==> src/rtl/ppu_stype_rx_if.sv <==
// ppu_stype_rx_if
//   Bundles the CPU S-type write channel, the PPU memory write port and the
//   status/control outputs of ppu_stype_rx.
//
//   Handshake semantics (the only handshake on this bus):
//     * CPU side: PPU_en is a one-cycle write strobe with no ready. Each cycle
//       it is high, one {S_type_index, S_type_value} write is offered. The CPU
//       must watch ppu_full and stop issuing non-control writes while it is
//       high. A non-control write issued while full is dropped and latches
//       overflow.
//     * Memory side: mem_we is valid, mem_ready is ready. A write transfers on
//       a clock edge where mem_we && mem_ready. While mem_we is high and
//       mem_ready is low, mem_addr and mem_wdata are held stable.
//
//   Modports:
//     master : the CPU/PPU environment. Drives the inputs and observes status.
//     slave  : the receiver (ppu_stype_rx).
interface ppu_stype_rx_if #(
  parameter int FIFO_DEPTH = 8,
  parameter int IDX_W      = 10,
  parameter int VAL_W      = 16,
  parameter int CNT_W      = $clog2(FIFO_DEPTH) + 1
);
  // CPU S-type write channel
  logic             PPU_en;
  logic [IDX_W-1:0] S_type_index;
  logic [VAL_W-1:0] S_type_value;
  // PPU timing / memory port
  logic             vblank;
  logic             mem_ready;
  logic             mem_we;
  logic [IDX_W-1:0] mem_addr;
  logic [VAL_W-1:0] mem_wdata;
  // Status and control
  logic             ppu_full;
  logic             overflow;
  logic [CNT_W-1:0] fifo_count;
  logic [VAL_W-1:0] ctrl_reg;

  modport master (
    output PPU_en, S_type_index, S_type_value, vblank, mem_ready,
    input  mem_we, mem_addr, mem_wdata, ppu_full, overflow, fifo_count, ctrl_reg
  );

  modport slave (
    input  PPU_en, S_type_index, S_type_value, vblank, mem_ready,
    output mem_we, mem_addr, mem_wdata, ppu_full, overflow, fifo_count, ctrl_reg
  );
endinterface

==> src/rtl/ppu_stype_rx.sv <==
// ppu_stype_rx
//   PPU-side receiver for the CPU S-type write channel. CPU writes are queued
//   in a small FIFO and replayed in issue order onto the PPU memory write
//   port, but only while draining is allowed (vertical blank). One reserved
//   index (CTRL_IDX) writes the local control register directly and never
//   enters the FIFO.
//
//   Ports:
//     clk        system clock, all logic on posedge
//     rst        asynchronous, active-low reset (0 = reset)
//     bus        ppu_stype_rx_if.slave. Carries the CPU channel, the memory
//                port, and the status/control outputs.
//     dbg_state  current drain FSM state (0 = IDLE, 1 = WRITE)
//
//   Configuration:
//     STYPE_RX_FORCE_DRAIN_EN
//       When defined, ctrl_reg[15] forces draining outside vblank, for
//       example during a forced-blank load. When undefined, draining follows
//       vblank only and ctrl_reg[15] is plain storage.
//
//   FIFO_DEPTH must be a power of two and at least 2. The read and write
//   pointers wrap by natural binary overflow.
module ppu_stype_rx #(
  parameter int               FIFO_DEPTH = 8,
  parameter int               IDX_W      = 10,
  parameter int               VAL_W      = 16,
  parameter logic [IDX_W-1:0] CTRL_IDX   = 10'h3FF
) (
  input  logic          clk,
  input  logic          rst,
  ppu_stype_rx_if.slave bus,
  output logic [0:0]    dbg_state
);

  localparam int PTR_W = $clog2(FIFO_DEPTH);
  localparam int CNT_W = PTR_W + 1;

  localparam logic [0:0] ST_IDLE  = 1'b0;
  localparam logic [0:0] ST_WRITE = 1'b1;

  // FIFO storage. Address and data are kept in separate arrays so each
  // field goes straight to its output register.
  logic [IDX_W-1:0] addr_mem [FIFO_DEPTH];
  logic [VAL_W-1:0] data_mem [FIFO_DEPTH];

  logic [PTR_W-1:0] wr_ptr;
  logic [PTR_W-1:0] rd_ptr;
  logic [CNT_W-1:0] count;

  logic [0:0]       state;
  logic             mem_we_q;
  logic [IDX_W-1:0] mem_addr_q;
  logic [VAL_W-1:0] mem_wdata_q;
  logic             overflow_q;
  logic [VAL_W-1:0] ctrl_q;

  logic is_ctrl;
  logic full;
  logic empty;
  logic push;
  logic drop;
  logic pop;
  logic drain_ok;

  // ------------------------------------------------------------------
  // Accept / drain decisions
  // ------------------------------------------------------------------
  always_comb begin
    is_ctrl = (bus.S_type_index == CTRL_IDX);
    full    = (count == CNT_W'(FIFO_DEPTH));
    empty   = (count == '0);

    // Fullness comes from the registered count. A push offered while full is
    // rejected even if the head is popped on the same edge.
    push = bus.PPU_en && !is_ctrl && !full;
    drop = bus.PPU_en && !is_ctrl &&  full;

`ifdef STYPE_RX_FORCE_DRAIN_EN
    drain_ok = bus.vblank | ctrl_q[15];
`else
    drain_ok = bus.vblank;
`endif

    // The head can move to the output registers when they are free. They are
    // free in IDLE, or in WRITE when the presented write retires this edge.
    // Emptiness is judged on the registered count, so an entry pushed this
    // edge is popped at the next edge at the earliest.
    pop = !empty && drain_ok && ((state == ST_IDLE) || bus.mem_ready);
  end

  // ------------------------------------------------------------------
  // FIFO storage (contents need no reset; occupancy is tracked by count)
  // ------------------------------------------------------------------
  always_ff @(posedge clk) begin
    if (push) begin
      addr_mem[wr_ptr] <= bus.S_type_index;
      data_mem[wr_ptr] <= bus.S_type_value;
    end
  end

  // ------------------------------------------------------------------
  // Pointers and occupancy
  // ------------------------------------------------------------------
  always_ff @(posedge clk or negedge rst) begin
    if (!rst) begin
      wr_ptr <= '0;
      rd_ptr <= '0;
      count  <= '0;
    end else begin
      if (push) wr_ptr <= wr_ptr + PTR_W'(1);
      if (pop)  rd_ptr <= rd_ptr + PTR_W'(1);
      case ({push, pop})
        2'b10:   count <= count + CNT_W'(1);
        2'b01:   count <= count - CNT_W'(1);
        default: count <= count;
      endcase
    end
  end

  // ------------------------------------------------------------------
  // Control register and sticky overflow
  // ------------------------------------------------------------------
  always_ff @(posedge clk or negedge rst) begin
    if (!rst) begin
      ctrl_q     <= '0;
      overflow_q <= 1'b0;
    end else begin
      // Control writes bypass the FIFO and are accepted even when it is full.
      if (bus.PPU_en && is_ctrl) ctrl_q <= bus.S_type_value;
      // Overflow only ever sets. Reset is the sole way to clear it.
      if (drop) overflow_q <= 1'b1;
    end
  end

  // ------------------------------------------------------------------
  // Drain FSM: IDLE presents nothing, WRITE holds one write on the port.
  // ------------------------------------------------------------------
  always_ff @(posedge clk or negedge rst) begin
    if (!rst) begin
      state       <= ST_IDLE;
      mem_we_q    <= 1'b0;
      mem_addr_q  <= '0;
      mem_wdata_q <= '0;
    end else begin
      case (state)
        ST_IDLE: begin
          if (pop) begin
            mem_we_q    <= 1'b1;
            mem_addr_q  <= addr_mem[rd_ptr];
            mem_wdata_q <= data_mem[rd_ptr];
            state       <= ST_WRITE;
          end else begin
            mem_we_q <= 1'b0;
          end
        end
        ST_WRITE: begin
          // Without mem_ready everything holds, so address and data stay
          // stable. On retirement, either chain straight into the next
          // entry (back-to-back) or fall back to IDLE. A vblank drop here
          // lets the current write finish but stops further pops.
          if (bus.mem_ready) begin
            if (pop) begin
              mem_addr_q  <= addr_mem[rd_ptr];
              mem_wdata_q <= data_mem[rd_ptr];
            end else begin
              mem_we_q <= 1'b0;
              state    <= ST_IDLE;
            end
          end
        end
        default: begin
          mem_we_q <= 1'b0;
          state    <= ST_IDLE;
        end
      endcase
    end
  end

  // ------------------------------------------------------------------
  // Outputs. Everything is registered except ppu_full, which is decoded
  // from the count register.
  // ------------------------------------------------------------------
  assign bus.mem_we     = mem_we_q;
  assign bus.mem_addr   = mem_addr_q;
  assign bus.mem_wdata  = mem_wdata_q;
  assign bus.ppu_full   = full;
  assign bus.overflow   = overflow_q;
  assign bus.fifo_count = count;
  assign bus.ctrl_reg   = ctrl_q;
  assign dbg_state      = state;

endmodule

==> src/flat_wrapper.sv <==
// flat-port wrapper written by rule: the top's interface ports become plain ports
module ppu_stype_rx_flat 
#(
  parameter int               FIFO_DEPTH = 8,
  parameter int               IDX_W      = 10,
  parameter int               VAL_W      = 16,
  parameter logic [IDX_W-1:0] CTRL_IDX   = 10'h3FF
)
  (clk, rst, dbg_state, bus_PPU_en, bus_S_type_index, bus_S_type_value, bus_vblank, bus_mem_ready, bus_mem_we, bus_mem_addr, bus_mem_wdata, bus_ppu_full, bus_overflow, bus_fifo_count, bus_ctrl_reg);
  ppu_stype_rx_if #(.FIFO_DEPTH(FIFO_DEPTH), .IDX_W(IDX_W), .VAL_W(VAL_W), .CNT_W((4))) bus_i ();
  input  logic clk;
  input  logic rst;
  output logic [0:0] dbg_state;
  input wire logic [$bits(bus_i.PPU_en)-1:0] bus_PPU_en;
  input wire logic [$bits(bus_i.S_type_index)-1:0] bus_S_type_index;
  input wire logic [$bits(bus_i.S_type_value)-1:0] bus_S_type_value;
  input wire logic [$bits(bus_i.vblank)-1:0] bus_vblank;
  input wire logic [$bits(bus_i.mem_ready)-1:0] bus_mem_ready;
  output wire logic [$bits(bus_i.mem_we)-1:0] bus_mem_we;
  output wire logic [$bits(bus_i.mem_addr)-1:0] bus_mem_addr;
  output wire logic [$bits(bus_i.mem_wdata)-1:0] bus_mem_wdata;
  output wire logic [$bits(bus_i.ppu_full)-1:0] bus_ppu_full;
  output wire logic [$bits(bus_i.overflow)-1:0] bus_overflow;
  output wire logic [$bits(bus_i.fifo_count)-1:0] bus_fifo_count;
  output wire logic [$bits(bus_i.ctrl_reg)-1:0] bus_ctrl_reg;
  assign bus_i.PPU_en = bus_PPU_en;
  assign bus_i.S_type_index = bus_S_type_index;
  assign bus_i.S_type_value = bus_S_type_value;
  assign bus_i.vblank = bus_vblank;
  assign bus_i.mem_ready = bus_mem_ready;
  assign bus_mem_we = bus_i.mem_we;
  assign bus_mem_addr = bus_i.mem_addr;
  assign bus_mem_wdata = bus_i.mem_wdata;
  assign bus_ppu_full = bus_i.ppu_full;
  assign bus_overflow = bus_i.overflow;
  assign bus_fifo_count = bus_i.fifo_count;
  assign bus_ctrl_reg = bus_i.ctrl_reg;
  ppu_stype_rx #(.FIFO_DEPTH(FIFO_DEPTH), .IDX_W(IDX_W), .VAL_W(VAL_W), .CTRL_IDX(CTRL_IDX)) u_core (.clk(clk), .rst(rst), .bus(bus_i), .dbg_state(dbg_state));
endmodule
==> config.mk <==
export PLATFORM = asap7
export DESIGN_NAME = ppu_stype_rx_flat
export DESIGN_NICKNAME = d
export VERILOG_FILES = /design/src/rtl/ppu_stype_rx_if.sv /design/src/rtl/ppu_stype_rx.sv /design/src/flat_wrapper.sv
export SDC_FILE = /design/constraint.sdc
export NUM_CORES = 1
export LEC_CHECK = 0
export BUFFER_PORTS_ARGS = -buffer_cell BUFx2_ASAP7_75t_R
export CORE_ASPECT_RATIO = 1.75
export CORE_MARGIN = 1.2
export CORE_UTILIZATION = 53
export CORNER = BC
export DETAILED_ROUTE_END_ITERATION = 12
export PLACE_DENSITY_LB_ADDON = 0.08
export SYNTH_ARGS = -nofsm -noshare
export SYNTH_HDL_FRONTEND = slang
export SYNTH_SLANG_ARGS = --single-unit
==> constraint.sdc <==
# times in ps, capacitances in fF
create_clock -name clk -period 240 [get_ports clk]
set_clock_uncertainty 10 [all_clocks]
set_input_delay 12 -clock clk [delete_from_list [all_inputs] [get_ports clk]]
set_output_delay 12 -clock clk [all_outputs]
set_load 2 [all_outputs]
==> metrics.md <==
| Metric | Value |
|---|---|
| Syn avg cell area | `0.1256 sq um` |
| Hold Path Class | `in2reg` |
| Grt ovf | `0` |
| Worst VDD drop | `11370 uV` |
| Clock latency on the worst-skew pair | `64 ps` |
| Yosys reg bits | `263` |
| Peak Freq | `4204 MHz` |
| Core area | `355.5 sq um` |
| Final core occ | `60.40%` |
| Routed WL | `4907 um` |
| CTS tree | `built` |
| Tcrit/Tclk final | `99.11%` |
| Total power | `0.008439 W` |
| Clk slew on worst S/H paths | `15 ps` |
| Crit start category | `flop` |
| Setup slack, reg-to-reg | `2 ps` |
| # nets final | `1739` |
| Count leader, synth | `INVx1` |
| Ant. Diodes | `0` |
| Largest net degree at the start of global routing | `73` |
| Asr flop ratio synth | `20.91%` |
| Die X | `16.76 um` |
| Setup ws final | `2.138 ps` |
| Fin. max-slew vios | `0` |
| Area leader, netlist | `DFFHQNx1` |
| Max-cap violations | `0` |
| Number of vias per cell | `7.644` |
| M4 wire length | `463 um` |
| Critical Path Fanout Max | `4` |
| Top FF cell, synth | `DFFHQNx1` |
| Routed M2 length | `1676 um` |
| Routed vias | `14520` |
| Critical path data required time | `282 ps` |
| I/O pins | `81` |
| Clock power frac | `14.1%` |
| Detailed placer's ending HPWL | `2929 um` |
| CTS root buffer | `BUFx8` |
| Worst Hold Launch | `bus_S_type_index[7]` |
| Sequential power share | `38.9%` |
| Register area share after synthesis | `42.59%` |
| CTS H-tree lvls | `1` |
| Status | `finished clean` |
| CTS Buf Count | `14` |
| CTS sink cnt | `263` |
| Area Growth Syn to Fin | `12.20%` |
| Ranking of synthesized cells by area | `DFFHQNx1 32%, DFFASRHQNx1 11%, AND4x1 10%, AO21x1 8.3%, OA211x2 6.3%` |
| Register area | `81.50 sq um` |
| Multi-input gate area | `85.16 sq um` |
| # DRC | `0` |
| Number of buffers on the longest clock path | `3` |
| RePlAce Congestion | `0.5664` |
| Largest Register | `u_core.data_mem` |
| Worst reg2reg path startpoint | `u_core.bus.fifo_count[1]` |
| Sw Share | `34.64%` |
| Crit path launch | `u_core.bus.fifo_count[1]` |
| Setup CP Type | `reg2reg` |
| Die Area | `461.6 sq um` |
| Combinational power share | `47.0%` |
| Worst R2R Path Depth | `9` |
| Leakage power | `129.4 nW` |
| Slew headroom | `72.94%` |
| Yosys cell types | `36` |
| Aggregate global-route resource usage | `12.51%` |
| RSZ-0062 raised after global routing | `yes` |
| Pint | `0.005515 W` |
| Initial DRC count | `332` |
| Crit. End Element | `flop` |
| Dpl ws | `-5.668 ps` |
| Share of cells above drive strength 1 | `30.55%` |
| Final Setup Violations | `0` |
| Regs by FF count | `u_core.data_mem: 128 flops, u_core.addr_mem: 80 flops` |
| Final min period | `237.9 ps` |
| Synth Warn # | `1` |
| Hold EP | `u_core.addr_mem[7][7]` |
| Least-Margin Pin Slew | `86.60 ps` |
| Vias in the first global route | `13160` |
| WL/cell | `2.584 um` |
| R2r endpoint | `u_core.bus.fifo_count[1]` |
| M3 Routed Length | `2684 um` |
| Post-synthesis instance total | `1524` |
| Buffers on Ports | `80` |
| Final Hold Vio Count | `0` |
| Pwr Density | `39310 mW/mm^2` |
| First-pass GRT wire length | `7361 um` |
| Max FFs per register | `128` |
| Rows | `92` |
| Initial Utilization | `53.83%` |
| Hold-critical path depth | `6` |
| Die span in y | `27.54 um` |
| Post-Syn Area | `191.3 sq um` |
| Antenna-violating nets left | `0` |
| TNS Setup | `0 ps` |
| Post-synth top cells | `263 x INVx1, 208 x DFFHQNx1, 189 x AND4x1, 182 x AO21x1, 139 x BUFx2` |
| Arr. time, crit path | `280 ps` |
| Psw | `0.002923 W` |
| Filler cells | `1948` |
| Synth top area share | `31.70%` |
| Initial DRT Pass Iterations | `4` |
## kinds of logic (layout without fill, tap and decap cells)
logic type	Yosys count	count (layout)	share of synthesized area (%)
simple gates	454	454	22.53
buf+inv	427	564	13.04
compound gates	372	372	21.20
other cells	1	55	0.02286
fa+ha+maj	1	1	0.1067
xor+xnor	6	6	0.5029
flops	263	263	42.59
## metal layers
layer	vias to the layer above	share of wire, %	track usage [%]
M1	5477	-	-
M2	8038	34	27.23
M3	928	55	29.08
M4	73	9.4	1.966
M5	0	1.7	1.734
M6	0	0	0
M7	-	0	0
## area by class of cell
class                           instances  area share [%]
Clock buffer                           18           2.309
Tie cell                               55           1.121
Inverter                              264           5.385
Sequential cell                       263           37.96
Multi-Input combinational cell        833           39.67
Tap cell                              184           2.499
Timing Repair Buffer                  276           10.85
Clock inverter                          6          0.2037
## cells in the final DEF (no fill, tap or decap), types with 26 or more instances in the layout
cell and n:
AND2x2 29, DFFASRHQNx1 55, BUFx2 188, OA211x2 104
AO21x2 40, TIEHIx1 55, AO21x1 182, AND4x1 189
INVx1 263, NAND2x1 106, BUFx3 65, DFFHQNx1 208
AND3x1 32, OR3x1 55, AO31x2 26
## power groups by stage
stage,combinational (W),sequential [W],clock (W)
after floorplan,0.00335,0.00331,0
after global placement,0.00385,0.00335,0
after detailed placement,0.00388,0.00335,0
after CTS,0.00395,0.00329,0.00119
after global routing,0.00413,0.00332,0.00123
final,0.00396,0.00329,0.00119
## stage by stage
step | instances | hold slack (ps) | cell area (sq um)
floorplan | 1578 | -14.90 | 193.9
global placement | 1765 | 13.23 | 201.1
detailed placement | 1765 | 13.76 | 201.1
CTS | 1898 | 0.09500 | 214.6
global route | 1899 | 0.4653 | 214.7
finish | 1899 | 0.7921 | 214.7
## worst max-delay path by stage
stage,end
2_1_floorplan,u_core.bus.fifo_count[1]
3_3_place_gp,u_core.bus.fifo_count[1]
3_5_place_dp,u_core.bus.fifo_count[1]
4_1_cts,u_core.bus.fifo_count[1]
5_1_grt,u_core.bus.fifo_count[1]
6_report,u_core.bus.fifo_count[1]
## critical path, stage by stage (launching register included)
cell and delay (ps):
DFFASRHQNx1 50, AND3x2 19, AO32x2 30, NOR2x2 11, NOR2x2 9, FAx1 37
INVx1 13, OR3x1 12, AO32x1 17, AND3x1 17
## what timing repair did
action,4_1_cts,5_1_grt
hold buffers,106,0
pin swaps,1,1
setup buffers,3,1
gates resized for setup,1,0
endpoints found under the hold margin,287,0
cloned,0,0
endpoints found under the setup margin,3,1
(Power assumes the default switching activity.)
